### src/rtl/jtcop_gfx_romslot.sv
// Single-entry graphics ROM cache that turns 32-bit tile fetches into two
// 16-bit SDRAM beats (low half first).
//
// Parameters
//   OFFSET     16-bit word base address of this ROM region in SDRAM
//   HOLD_REQ   1: sdram_req held until sdram_ack, 0: one-cycle request pulse
//
// Ports
//   clk, rst                    clock, asynchronous active-high reset
//   rom_cs, rom_addr[18:0]      tile engine word request (32-bit word address)
//   rom_data[31:0], rom_ok      cached word and hit indication (rom_ok is
//                               combinational from registered cache state)
//   sdram_req, sdram_addr[21:0] fetch request and 16-bit word address
//   sdram_ack                   arbiter accepted the request
//   sdram_dok, sdram_data[15:0] read data beat strobe and data
module jtcop_gfx_romslot #(
  parameter logic [21:0] OFFSET   = 22'h0,
  parameter bit          HOLD_REQ = 1'b1
) (
  input  logic        clk,
  input  logic        rst,
  input  logic        rom_cs,
  input  logic [18:0] rom_addr,
  output logic [31:0] rom_data,
  output logic        rom_ok,
  output logic        sdram_req,
  output logic [21:0] sdram_addr,
  input  logic        sdram_ack,
  input  logic        sdram_dok,
  input  logic [15:0] sdram_data
);

  localparam int unsigned AW = 19;
  localparam int unsigned DW = 32;
  localparam int unsigned BW = 16;
  localparam int unsigned SW = 22;

  typedef enum logic [1:0] {
    ST_IDLE    = 2'd0,
    ST_REQ     = 2'd1,
    ST_WAIT_LO = 2'd2,
    ST_WAIT_HI = 2'd3
  } state_t;

  state_t        state_q, state_d;
  logic [AW-1:0] pend_q,  pend_d;
  logic [AW-1:0] tag_q,   tag_d;
  logic [DW-1:0] data_q,  data_d;
  logic          valid_q, valid_d;
  logic [BW-1:0] stage_q, stage_d;
  logic          req_q,   req_d;
  logic [SW-1:0] saddr_q, saddr_d;
  logic          hit_c;

  // Cache lookup against the live request address
  assign hit_c    = valid_q && (tag_q == rom_addr);
  assign rom_ok   = rom_cs && hit_c;
  assign rom_data = data_q;

  assign sdram_req  = req_q;
  assign sdram_addr = saddr_q;

  // State and datapath registers
  always_ff @(posedge clk or posedge rst) begin
    if (rst) begin
      state_q <= ST_IDLE;
      pend_q  <= '0;
      tag_q   <= '0;
      data_q  <= '0;
      valid_q <= 1'b0;
      stage_q <= '0;
      req_q   <= 1'b0;
      saddr_q <= '0;
    end else begin
      state_q <= state_d;
      pend_q  <= pend_d;
      tag_q   <= tag_d;
      data_q  <= data_d;
      valid_q <= valid_d;
      stage_q <= stage_d;
      req_q   <= req_d;
      saddr_q <= saddr_d;
    end
  end

  // Next-state and fetch control
  always_comb begin
    state_d = state_q;
    pend_d  = pend_q;
    tag_d   = tag_q;
    data_d  = data_q;
    valid_d = valid_q;
    stage_d = stage_q;
    req_d   = req_q;
    saddr_d = saddr_q;

    unique case (state_q)
      ST_IDLE: begin
        if (rom_cs && !hit_c) begin
          pend_d  = rom_addr;
          // Word address doubled into 16-bit units; sum wraps at 22 bits
          saddr_d = OFFSET + SW'({rom_addr, 1'b0});
          req_d   = 1'b1;
          state_d = ST_REQ;
        end
      end
      ST_REQ: begin
        // Pulse mode drops the request after its first cycle but still
        // waits here for the acknowledge; data beats are ignored
        req_d = HOLD_REQ && !sdram_ack;
        if (sdram_ack) begin
          state_d = ST_WAIT_LO;
        end
      end
      ST_WAIT_LO: begin
        if (sdram_dok) begin
          stage_d = sdram_data;
          state_d = ST_WAIT_HI;
        end
      end
      ST_WAIT_HI: begin
        if (sdram_dok) begin
          data_d  = {sdram_data, stage_q};
          tag_d   = pend_q;
          valid_d = 1'b1;
          state_d = ST_IDLE;
        end
      end
      default: begin
        state_d = ST_IDLE;
      end
    endcase
  end

endmodule
### config.mk
export PLATFORM = asap7
export DESIGN_NAME = jtcop_gfx_romslot
export DESIGN_NICKNAME = d
export VERILOG_FILES = /design/src/rtl/jtcop_gfx_romslot.sv
export SDC_FILE = /design/constraint.sdc
export NUM_CORES = 1
export LEC_CHECK = 0
export ABC_AREA = 1
export BUFFER_PORTS_ARGS = -buffer_cell BUFx2_ASAP7_75t_R
export CAP_MARGIN = 20
export CORE_ASPECT_RATIO = 1.4
export CORE_MARGIN = 1
export CORE_UTILIZATION = 43
export CORNER = WC
export CTS_CLUSTER_DIAMETER = 5
export DETAILED_ROUTE_END_ITERATION = 7
export PLACE_DENSITY = 0.66
export SYNTH_ARGS = -nofsm -noshare
export SYNTH_HDL_FRONTEND = slang
export SYNTH_SLANG_ARGS = --single-unit
### constraint.sdc
# times in ps, capacitances in fF
create_clock -name clk -period 1080 [get_ports clk]
set_input_delay 216 -clock clk [delete_from_list [all_inputs] [get_ports clk]]
set_output_delay 216 -clock clk [all_outputs]
set_load 5 [all_outputs]
# Yosys cells after proc, flatten, opt, wreduce, memory -nomap -nowiden

Cells that the tools add are included.

Reduce and logical (&&, ||, !) cells: 12
Multiplexer cells: 7
Equality and inequality tests: 8

Operators with widths:

| operator           | number |
|---|---|
| $eq 19x19->1       | 1 |
| $mux 2             | 4 |
| $ne 2x2->1 const B | 4 |
| $pmux 2 s4         | 1 |
| $reduce_and 2->1   | 4 |
| $eq 2x2->1 const B | 2 |
| $reduce_and 4->1   | 1 |
| $logic_and 1x1->1  | 3 |
| $eq 2x1->1 const B | 1 |
| $logic_not 1->1    | 2 |
| $logic_not 2->1    | 1 |
| $pmux 1 s2         | 1 |
| $reduce_bool 2->1  | 1 |
| $mux 1             | 1 |

Bits in registers: 90

# Logic depth before layout (Yosys ltp)

Gate-level depths: netlist of run 1.

Word-level depth: 6
Depth in mapped cells: 10
Depth with buffers taken out: 9

# Worst setup path after synthesis of run 1

Ideal clock, no wire load.

Path type: input-to-output
Start: in rom_addr[4]
End: out rom_ok
Slack: 461.8 ps
Arrival time: 402.2 ps
Cell stages on the path: 6
Data required time: 864.0 ps
Path buffers: 0
Path through: XOR2x2 -> NAND2x1 -> NOR2x1 -> NAND2x1 -> NOR2x1 -> AND3x1

Cells in the longest elaborated chain, start to end: 3

Ends and longest elaborated chain:

| element           | RTL line | text |
|---|---|---|
| from (decl)       | 23       | `input logic [18:0] rom_addr,` |
| $eq 19x19->1      | 56       | `assign hit_c = valid_q && (tag_q == rom_addr);` |
| $logic_and 1x1->1 | 56       |  |
| $logic_and 1x1->1 | 57       | `assign rom_ok = rom_cs && hit_c;` |
| to (decl)         | 25       | `output logic rom_ok,` |

No other way between the ends.

# Final worst setup path of run 1

Start: in rom_addr[16]
End: out rom_ok

Same word-level chain as after synthesis.

==> impl_metrics.json, run 1 <==
{
  "worst_setup_end_kind": "primary output",
  "place_congestion": 0.5357,
  "clockBufferDepth": 2,
  "synth_cell_type_count": 25,
  "drt_drc_violations_left": 0,
  "core_region_area_um2": 154.3,
  "gr-max-usage-layer": "M3",
  "r2r.worst_path.cells": 9,
  "die_y_um": 16.89,
  "boundaryPins": 96,
  "criticalPathCategory": "input pin to primary output",
  "via_count_of_the_first_global_routing_pass": 4303,
  "worst-endpoint-arrival_ps": 466,
  "worst_slew_margin": 0.1095,
  "number_of_clock_sinks": 90,
  "r2r_start": "tag_q[16]",
  "whs_ps": 100.3,
  "synth_area_um2": 68.09,
  "fin_nets": 681,
  "totalPowerFinal_mw": 0.3943,
  "synth.avg_cell_area_um2": 0.1455,
  "finalSetupTns_ps": 0,
  "period_needed_ps": 682.0,
  "wire_length_of_the_first_global_routing_pass_um": 2154,
  "ir_worst_vdd_uv": 1490,
  "vias_after_detailed_routing": 4470,
  "drive_gt1_frac": 0.2229,
  "grtUsagem2": 0.1649,
  "rsz0062_at_grt": "false",
  "grtUsageTotal": 0.07809,
  "synth_cells": 468,
  "wl_per_cell_um": 1.786,
  "power.static_leakage_nw": 658.6,
  "timing.final.max_slew_violations": 0,
  "floorplan_die_area_um2": 213.4,
  "effective_utilization_at_floorplan": 0.4412,
  "clk_transition_reported_paths_ps": 42,
  "number_of_setup_buffers_added_after_cts": 0,
  "placed_area_um2": 80.13,
  "cts_tree": "built",
  "min_path_type": "flip-flop to flip-flop",
  "ant_nets": 0,
  "hold_start": "pend_q[6]",
  "grt_overflow": 0,
  "pwr_cell_area_nw_per_um2": 4808,
  "yosysSeqAreaShare": 0.5011,
  "clk-insertion-delay-late_ps": 95,
  "layout-area-overhead-vs-synth_pct": 20.43,
  "route.layer.m2.wl_um": 501,
  "finalHoldViolCount": 0,
  "netlist.top_cell.by_area": "DFFASRHQNx1_ASAP7_75t_R",
  "ctsResizeCount": 0,
  "antennaDiodeCount": 0,
  "timing.fmax_mhz": 1466,
  "r2r_setup_slack_ps": 489,
  "synth_top_cell_area_share": 0.5011,
  "cts.hold.buffers_added": 0,
  "num_rows": 54,
  "status": "finished, final reports clean",
  "yosys_register_bits": 90,
  "pre_cts_slack_ps": 375.4,
  "crit-reg2reg-capture": "sdram_req",
  "cp-start-kind": "input pin",
  "required_ps": 864,
  "finClkSkew_ps": 8.148,
  "whs_endpoint": "pend_q[6]",
  "cts_htree_levels": 3,
  "die_x_um": 12.64,
  "final_area_um2": 82.00,
  "m3WireLength_um": 696,
  "ys_top_cells_by_area": "DFFASRHQNx1_ASAP7_75t_R 50%, NOR2x1_ASAP7_75t_R 9.9%, AO21x1_ASAP7_75t_R 8.7%",
  "max-cap-violations": 0,
  "setup-violations-final": 0,
  "detail_route.first_pass.iterations": 4,
  "dominantRegCellSynth": "DFFASRHQNx1_ASAP7_75t_R",
  "pin_count_of_the_biggest_net_entering_global_routing": 58,
  "critical_path.max_fanout": 4,
  "cts_root_buf": "BUFx4_ASAP7_75t_R",
  "final_min_period_over_clock_period": 0.6315,
  "dr_vias_cell": 5.928,
  "port-buffer-count": 92,
  "gr-usage-m3": 0.1653,
  "m4_usage": 0.03089,
  "cts_buffer_count": 9,
  "setup_ws_ps": 398.0,
  "drt_iter0_drc": 121,
  "m4_length_um": 103,
  "tightestPinTransition_ps": 285.0,
  "ys_async_sr_fraction": 1.000,
  "detailed_place_hpwl_um": 985.8,
  "min_delay_path_depth": 3,
  "yosys_warnings": 1,
  "drt_wl_total_um": 1347
}
==> sequential cells by signal (all words and copies together), names as in the netlist <==
register and count:
state_q 2, stage_q 16, sdram_req 1, pend_q 19, rom_data 32, tag_q 19, valid_q 1
==> layout make-up <==
class                   instances  area [um2]
clock buffers                  12       1.473
clock inverters                 4      0.3937
fillers                       835       72.32
inverters                      64       2.872
multi-input cells             285       28.78
flip-flops and latches         90       34.12
well taps                     108       3.149
tie cells                      93       4.068
repair buffers                 98       7.144
==> per-stage QoR <==
stage / instances / util
final: 754 / 0.5314
after global routing: 754 / 0.5314
after CTS: 754 / 0.5314
after detailed placement: 738 / 0.5193
after global placement: 738 / 0.5193
after floorplan: 559 / -
==> cell usage after synthesis (2+ instances only) <==
master	n
DFFASRHQNx1_ASAP7_75t_R	90
NOR2x1_ASAP7_75t_R	77
AO21x1_ASAP7_75t_R	68
INVx1_ASAP7_75t_R	64
NAND2x1_ASAP7_75t_R	36
NAND3x1_ASAP7_75t_R	23
OAI21x1_ASAP7_75t_R	21
AND3x1_ASAP7_75t_R	20
BUFx2_ASAP7_75t_R	18
AND2x2_ASAP7_75t_R	8
AOI21x1_ASAP7_75t_R	7
XOR2x2_ASAP7_75t_R	7
BUFx3_ASAP7_75t_R	6
XNOR2x2_ASAP7_75t_R	4
NOR2x2_ASAP7_75t_R	3
NOR3x1_ASAP7_75t_R	3
OA21x2_ASAP7_75t_R	3
BUFx6f_ASAP7_75t_R	2
OR3x1_ASAP7_75t_R	2
==> power breakdown <==
part	total, mW	internal (mW)	switching, mW
Clock	0.0482	0.0215	0.0267
Sequential	0.147	0.125	0.0218
Combinational	0.199	0.0764	0.123
==> cell families (layout without fill, tap and decap cells) <==
family,after synthesis,after routing,share of synthesized area
AND/OR/NAND/NOR,174,174,0.2548
other,2,93,0.001285
XOR/XNOR,11,11,0.02591
flip-flops,90,90,0.5011
buffers and inverters,91,178,0.07495
AO/OA/AOI/OAI,100,100,0.1420
==> cell usage in the layout (no fill, tap or decap), types with 3 or more instances in the layout <==
| cell type | netlist | layout |
|---|---|---|
| TIEHIx1_ASAP7_75t_R | 1 | 90 |
| NAND3x1_ASAP7_75t_R | 23 | 23 |
| INVx1_ASAP7_75t_R | 64 | 61 |
| DFFASRHQNx1_ASAP7_75t_R | 90 | 90 |
| XNOR2x2_ASAP7_75t_R | 4 | 4 |
| AND3x1_ASAP7_75t_R | 20 | 20 |
| OA21x2_ASAP7_75t_R | 3 | 3 |
| AO21x1_ASAP7_75t_R | 68 | 68 |
| XOR2x2_ASAP7_75t_R | 7 | 7 |
| AOI21x1_ASAP7_75t_R | 7 | 7 |
| BUFx4_ASAP7_75t_R | 0 | 9 |
| BUFx2_ASAP7_75t_R | 18 | 98 |
| NOR3x1_ASAP7_75t_R | 3 | 3 |
| TIELOx1_ASAP7_75t_R | 1 | 3 |
| NOR2x1_ASAP7_75t_R | 77 | 77 |
| OAI21x1_ASAP7_75t_R | 21 | 21 |
| NAND2x1_ASAP7_75t_R | 36 | 36 |
| AND2x2_ASAP7_75t_R | 8 | 8 |
| INVx4_ASAP7_75t_R | 0 | 3 |
| NOR2x2_ASAP7_75t_R | 3 | 3 |
==> how the worst max path moves through the flow <==
stage | startpoint | to | depth (start not counted)
6_report | rom_addr[16] | rom_ok | 8
5_1_grt | rom_addr[16] | rom_ok | 8
4_1_cts | rom_addr[16] | rom_ok | 8
3_5_place_dp | rom_addr[11] | sdram_req | 11
3_3_place_gp | rom_addr[16] | sdram_req | 10
2_1_floorplan | rst | pend_q[0] | 1
==> worst max-delay path, cell delays in order <==
cell and delay, ps:
BUFx2_ASAP7_75t_R 37, XOR2x2_ASAP7_75t_R 57, NAND2x1_ASAP7_75t_R 16, NOR2x1_ASAP7_75t_R 18
NAND2x1_ASAP7_75t_R 16, NOR2x1_ASAP7_75t_R 21, AND3x1_ASAP7_75t_R 40, BUFx2_ASAP7_75t_R 43
==> routing by layer <==
metal / vias to the layer above / part of all wire
M1: 1716 / -
M2: 2505 / 0.37
M3: 204 / 0.52
M4: 45 / 0.076
M5: 0 / 0.033
M6: 0 / 0
M7: - / 0
Note: power is estimated with default switching activity, not from simulation.
==> run 2: changes to the inputs <==
Settings changed: ABC_AREA 1 to 0, PLACE_DENSITY 0.66 to 0.68.
Clock period 1080 ps to 547 ps, I/O delays scaled along.
==> impl_metrics.json, run 2 <==
{
  "grtUsageTotal": 0.07462,
  "wire_length_of_the_first_global_routing_pass_um": 2000,
  "ys_async_sr_fraction": 1.000,
  "yosys_warnings": 1,
  "drive_gt1_frac": 0.4148,
  "largest_register_ff_count": 32,
  "core_region_area_um2": 149.1,
  "critical_path.max_fanout": 2,
  "status": "finished with violations",
  "layout_common_cells": "103 x BUFx2_ASAP7_75t_R, 90 x DFFASRHQNx1_ASAP7_75t_R, 90 x TIEHIx1_ASAP7_75t_R, 72 x NAND2x1_ASAP7_75t_R, 67 x OA21x2_ASAP7_75t_R",
  "worst_setup_end_kind": "primary output",
  "ir_worst_vdd_uv": 3480,
  "setup-violations-final": 1,
  "critical_path.max_stage_delay_ps": 104,
  "m4_length_um": 109,
  "setup_ws_ps": -0.4096,
  "synth_cells": 449,
  "r2r_start": "tag_q[18]",
  "synth.avg_cell_area_um2": 0.1465,
  "finalSetupTns_ps": -0.4096,
  "whs_ps": 41.41,
  "detail_route.first_pass.iterations": 3,
  "ys_top_cells_by_area": "DFFASRHQNx1_ASAP7_75t_R 52%, OA21x2_ASAP7_75t_R 10%, NAND2x1_ASAP7_75t_R 9.6%",
  "number_of_clock_sinks": 90,
  "max-cap-violations": 0,
  "ant_nets": 0,
  "timing.fmax_mhz": 1827,
  "cts_htree_levels": 3,
  "power.static_leakage_nw": 696.3,
  "fin_nets": 657,
  "finClkSkew_ps": 8.015,
  "drt_iter0_drc": 75,
  "via_count_of_the_first_global_routing_pass": 4130,
  "vias_after_detailed_routing": 4312,
  "rsz0062_at_grt": "true",
  "worst_slew_margin": 0.2628,
  "clk_transition_reported_paths_ps": 45,
  "period_needed_ps": 547.4,
  "pin_count_of_the_biggest_net_entering_global_routing": 60,
  "failing_checks": "negative setup slack",
  "worstSetupEndpoint": "rom_ok",
  "clk-insertion-delay-late_ps": 96,
  "antennaDiodeCount": 0,
  "netlist.top_cell.by_area": "DFFASRHQNx1_ASAP7_75t_R",
  "route.layer.m2.wl_um": 456,
  "synth_area_um2": 65.77,
  "required_ps": 438,
  "pwr_cell_area_nw_per_um2": 10030,
  "r2r_setup_slack_ps": 71,
  "hold_start": "sdram_data[4]",
  "clockBufferDepth": 2,
  "crit-reg2reg-capture": "pend_q[18]",
  "yosys_register_bits": 90,
  "final_min_period_over_clock_period": 1.001,
  "boundaryPins": 96,
  "cts.hold.buffers_added": 0,
  "port-buffer-count": 92,
  "dr_vias_cell": 5.923,
  "yosysSeqAreaShare": 0.5187,
  "die_x_um": 12.45,
  "detailed_place_hpwl_um": 874.3,
  "layout-area-overhead-vs-synth_pct": 21.19,
  "die_y_um": 16.63,
  "floorplan_die_area_um2": 207.1,
  "cp-start-kind": "flip-flop",
  "cts_buffer_count": 9,
  "drt_drc_violations_left": 0,
  "cts_tree": "built",
  "tightestPinTransition_ps": 235.9,
  "dominantRegCellSynth": "DFFASRHQNx1_ASAP7_75t_R",
  "synth_top_cell_area_share": 0.5187,
  "worstPathCellList": "XNOR2x2 > OR4x1 > OR3x1 > NOR3x1 > BUFx3",
  "timing.final.max_slew_violations": 0,
  "min_path_type": "input pin to flip-flop",
  "pre_cts_slack_ps": 40.55,
  "num_rows": 53,
  "most_common_library_cell_in_the_layout_ignoring_fill_and_taps": "BUFx2_ASAP7_75t_R",
  "finish.utilization": 0.5345,
  "synth.cells.most_frequent": "90 x DFFASRHQNx1_ASAP7_75t_R, 72 x NAND2x1_ASAP7_75t_R, 67 x OA21x2_ASAP7_75t_R",
  "finalHoldViolCount": 0,
  "synth_cell_type_count": 25,
  "cts_root_buf": "BUFx4_ASAP7_75t_R",
  "critPathSlowestCell": "DFFASRHQNx1_ASAP7_75t_R",
  "place_congestion": 0.5171,
  "m3WireLength_um": 608,
  "yosys.cell_count.top_type": "DFFASRHQNx1_ASAP7_75t_R",
  "effective_utilization_at_floorplan": 0.4410,
  "grt_overflow": 0,
  "worst-endpoint-arrival_ps": 438,
  "wl_per_cell_um": 1.680,
  "totalPowerFinal_mw": 0.7993,
  "criticalPathCategory": "flip-flop to primary output",
  "r2r.worst_path.cells": 6,
  "crit_path_start": "tag_q[7]",
  "drt_wl_total_um": 1223
}
run 2: power by group:
| part | switching (mW) | internal (mW) |
|---|---|---|
| Sequential | 0.0382 | 0.268 |
| Clock | 0.0558 | 0.0358 |
| Combinational | 0.213 | 0.188 |
run 2: cells by family (layout without fill, tap and decap cells):
logic type                Yosys count  count (layout)  synth area share
other                               2              93          0.001330
xor gates and xnor gates           13              13           0.03325
and+or+nand+nor                   147             147            0.1986
buffers and inverters             101             183           0.09355
AOI/OAI and AO/OA                  96              96            0.1545
DFF                                90              90            0.5187
run 2: worst min-delay path by stage:
stage,endpoint,slack (ps),depth (start not counted)
floorplan,valid_q,78,1
global placement,valid_q,86,1
CTS,stage_q[4],39,2
finish,stage_q[4],41,2
global route,stage_q[4],33,2
detailed placement,valid_q,86,1
run 2: metal layers:
metal / GRT usage / up-vias / part of all wire
M6: 0 / 0 / 0
M7: 0 / - / 0
M5: 0.02836 / 0 / 0.039
M4: 0.02374 / 51 / 0.089
M1: - / 1621 / -
M3: 0.1500 / 233 / 0.50
M2: 0.1650 / 2407 / 0.37
run 2: what timing repair did:
action,CTS,global route
setup endpoints to repair,1,1
pin swaps,0,3
setup buffers,8,2
resized for setup,1,0
run 2: cell type report:
| class | instances | area, um2 |
|---|---|---|
| Clock buffer | 11 | 1.196 |
| Clock inverter | 5 | 0.9477 |
| Tap cell | 106 | 3.091 |
| Fill cell | 808 | 69.43 |
| Sequential cell | 90 | 34.12 |
| Multi-Input combinational cell | 256 | 25.41 |
| Tie cell | 93 | 4.068 |
| Inverter | 57 | 2.537 |
| Timing Repair Buffer | 110 | 8.340 |
run 2: per-stage QoR:
stage	instances	area (um2)
after floorplan	540	69.75
final	728	79.71
after global routing	728	79.71
after global placement	702	76.81
after detailed placement	702	76.81
after CTS	726	79.56
run 2: worst max-delay path, delay by kind of cell (launching register included):
kind | cells | cell delay [ps]
and+or+nand+nor | 3 | 136
DFF | 1 | 104
xor gates and xnor gates | 1 | 61
buffers and inverters | 1 | 40
==> run 3: changes to the inputs <==
Settings changed: MAX_ROUTING_LAYER set to M5.
==> impl_metrics.json, run 3 (synthesized netlist as in run 2, its figures left out) <==
{
  "status": "finished, final reports clean",
  "layout-area-overhead-vs-synth_pct": 19.86,
  "core_region_area_um2": 149.1,
  "cts_htree_levels": 3,
  "via_count_of_the_first_global_routing_pass": 4050,
  "ir_worst_vdd_uv": 3802,
  "most_common_library_cell_in_the_layout_ignoring_fill_and_taps": "BUFx2_ASAP7_75t_R",
  "rsz0062_at_grt": "true",
  "grtUsageTotal": 0.09371,
  "cts_buffer_count": 9,
  "pwr_cell_area_nw_per_um2": 10020,
  "clk_transition_reported_paths_ps": 44,
  "num_rows": 53,
  "tightestPinTransition_ps": 224.3,
  "drt_iter0_drc": 94,
  "final_min_period_over_clock_period": 0.9943,
  "finClkSkew_ps": 8.167,
  "max-cap-violations": 0,
  "die_x_um": 12.45,
  "detailed_place_hpwl_um": 866.7,
  "fin_nets": 652,
  "min_path_type": "input pin to flip-flop",
  "detail_route.first_pass.iterations": 3,
  "required_ps": 438,
  "whs_ps": 43.83,
  "grt_overflow": 0,
  "r2r_start": "tag_q[9]",
  "route.layer.m2.wl_um": 457,
  "clockBufferDepth": 2,
  "worstPathCellList": "AND2x2 > OR5x1 > OR3x1 > NOR3x1 > BUFx3",
  "placed_area_um2": 76.81,
  "r2r.worst_path.cells": 6,
  "cts_tree": "built",
  "m3WireLength_um": 578,
  "die_y_um": 16.63,
  "effective_utilization_at_floorplan": 0.4410,
  "worst_slew_margin": 0.2989,
  "m4_length_um": 97,
  "critPathSlowestCell": "DFFASRHQNx1_ASAP7_75t_R",
  "critical_path.max_stage_delay_ps": 108,
  "timing.final.max_slew_violations": 0,
  "boundaryPins": 96,
  "dr_vias_cell": 5.855,
  "drive_gt1_frac": 0.4100,
  "largest_delay_contributor_family_on_the_critical_path": "simple AND/OR/NAND/NOR gates",
  "number_of_clock_sinks": 90,
  "floorplan_die_area_um2": 207.1,
  "crit-reg2reg-capture": "pend_q[7]",
  "clk-insertion-delay-late_ps": 95,
  "ant_nets": 0,
  "drt_wl_total_um": 1182,
  "timing.fmax_mhz": 1839,
  "cp_num_buf_inv": 1,
  "criticalPathCategory": "flip-flop to primary output",
  "worst_setup_end_kind": "primary output",
  "layout_common_cells": "98 x BUFx2_ASAP7_75t_R, 90 x DFFASRHQNx1_ASAP7_75t_R, 90 x TIEHIx1_ASAP7_75t_R, 72 x NAND2x1_ASAP7_75t_R, 67 x OA21x2_ASAP7_75t_R",
  "power.static_leakage_nw": 687.1,
  "wire_length_of_the_first_global_routing_pass_um": 1941,
  "port-buffer-count": 92,
  "drt_drc_violations_left": 0,
  "place_congestion": 0.5492,
  "worst-endpoint-arrival_ps": 434,
  "vias_after_detailed_routing": 4233,
  "period_needed_ps": 543.9,
  "critical_path.max_fanout": 2,
  "cp-start-kind": "flip-flop",
  "hold_start": "sdram_data[13]",
  "finalHoldViolCount": 0,
  "setup-violations-final": 0,
  "crit_path_start": "tag_q[5]",
  "critical_path_depth": 5,
  "worstSetupEndpoint": "rom_ok",
  "totalPowerFinal_mw": 0.7901,
  "cts_root_buf": "BUFx4_ASAP7_75t_R",
  "cts.hold.buffers_added": 0,
  "antennaDiodeCount": 0,
  "final_area_um2": 78.83,
  "wl_per_cell_um": 1.635,
  "pin_count_of_the_biggest_net_entering_global_routing": 60,
  "largest_register_ff_count": 32,
  "r2r_setup_slack_ps": 67
}
-- run 3: cell type report --
| cell class | instances | area [um2] |
|---|---|---|
| tap | 106 | 3.091 |
| multi-input combinational | 256 | 25.41 |
| fill | 806 | 70.30 |
| clock buffer | 11 | 1.166 |
| timing repair buffer | 105 | 7.975 |
| clock inverter | 5 | 0.4666 |
| tie | 93 | 4.068 |
| sequential | 90 | 34.12 |
| inverter | 57 | 2.537 |
-- run 3: worst min path at each step --
| stage | to | slack, ps | cells past startpoint |
|---|---|---|---|
| finish | stage_q[13] | 44 | 2 |
| global route | stage_q[6] | 36 | 2 |
| CTS | stage_q[13] | 41 | 2 |
| detailed placement | valid_q | 85 | 1 |
| global placement | valid_q | 86 | 1 |
| floorplan | valid_q | 78 | 1 |
-- run 3: repair_timing --
action                     in CTS  in global routing
setup endpoints to repair       1                  1
pin swaps                       2                  0
setup buffers                   5                  0
gates resized for setup         1                  0
-- run 3: where the power goes --
part,leakage [nW],internal (mW),switching [mW]
clock network,26.9,0.0336,0.0527
registers,243,0.268,0.0400
logic,417,0.186,0.210
-- run 3: stage by stage --
stage,setup WS (ps),util,TNS (ps),std cells
after CTS,-1.833,0.5286,-1.833,723
after detailed placement,32.62,0.5150,0,702
final,3.122,0.5286,0,723
after floorplan,18.56,-,0,540
after global routing,-15.21,0.5286,-15.21,723
after global placement,37.14,0.5150,0,702
-- run 3: per-layer routing --
layer  vias to the layer above  global-route usage  part of all wire
M4                          62             0.02473             0.082
M7                           -                   -                 0
M1                        1610                   -                 -
M3                         221              0.1418              0.49
M2                        2340              0.1619              0.39
M6                           0                   -                 0
M5                           0             0.02584             0.041
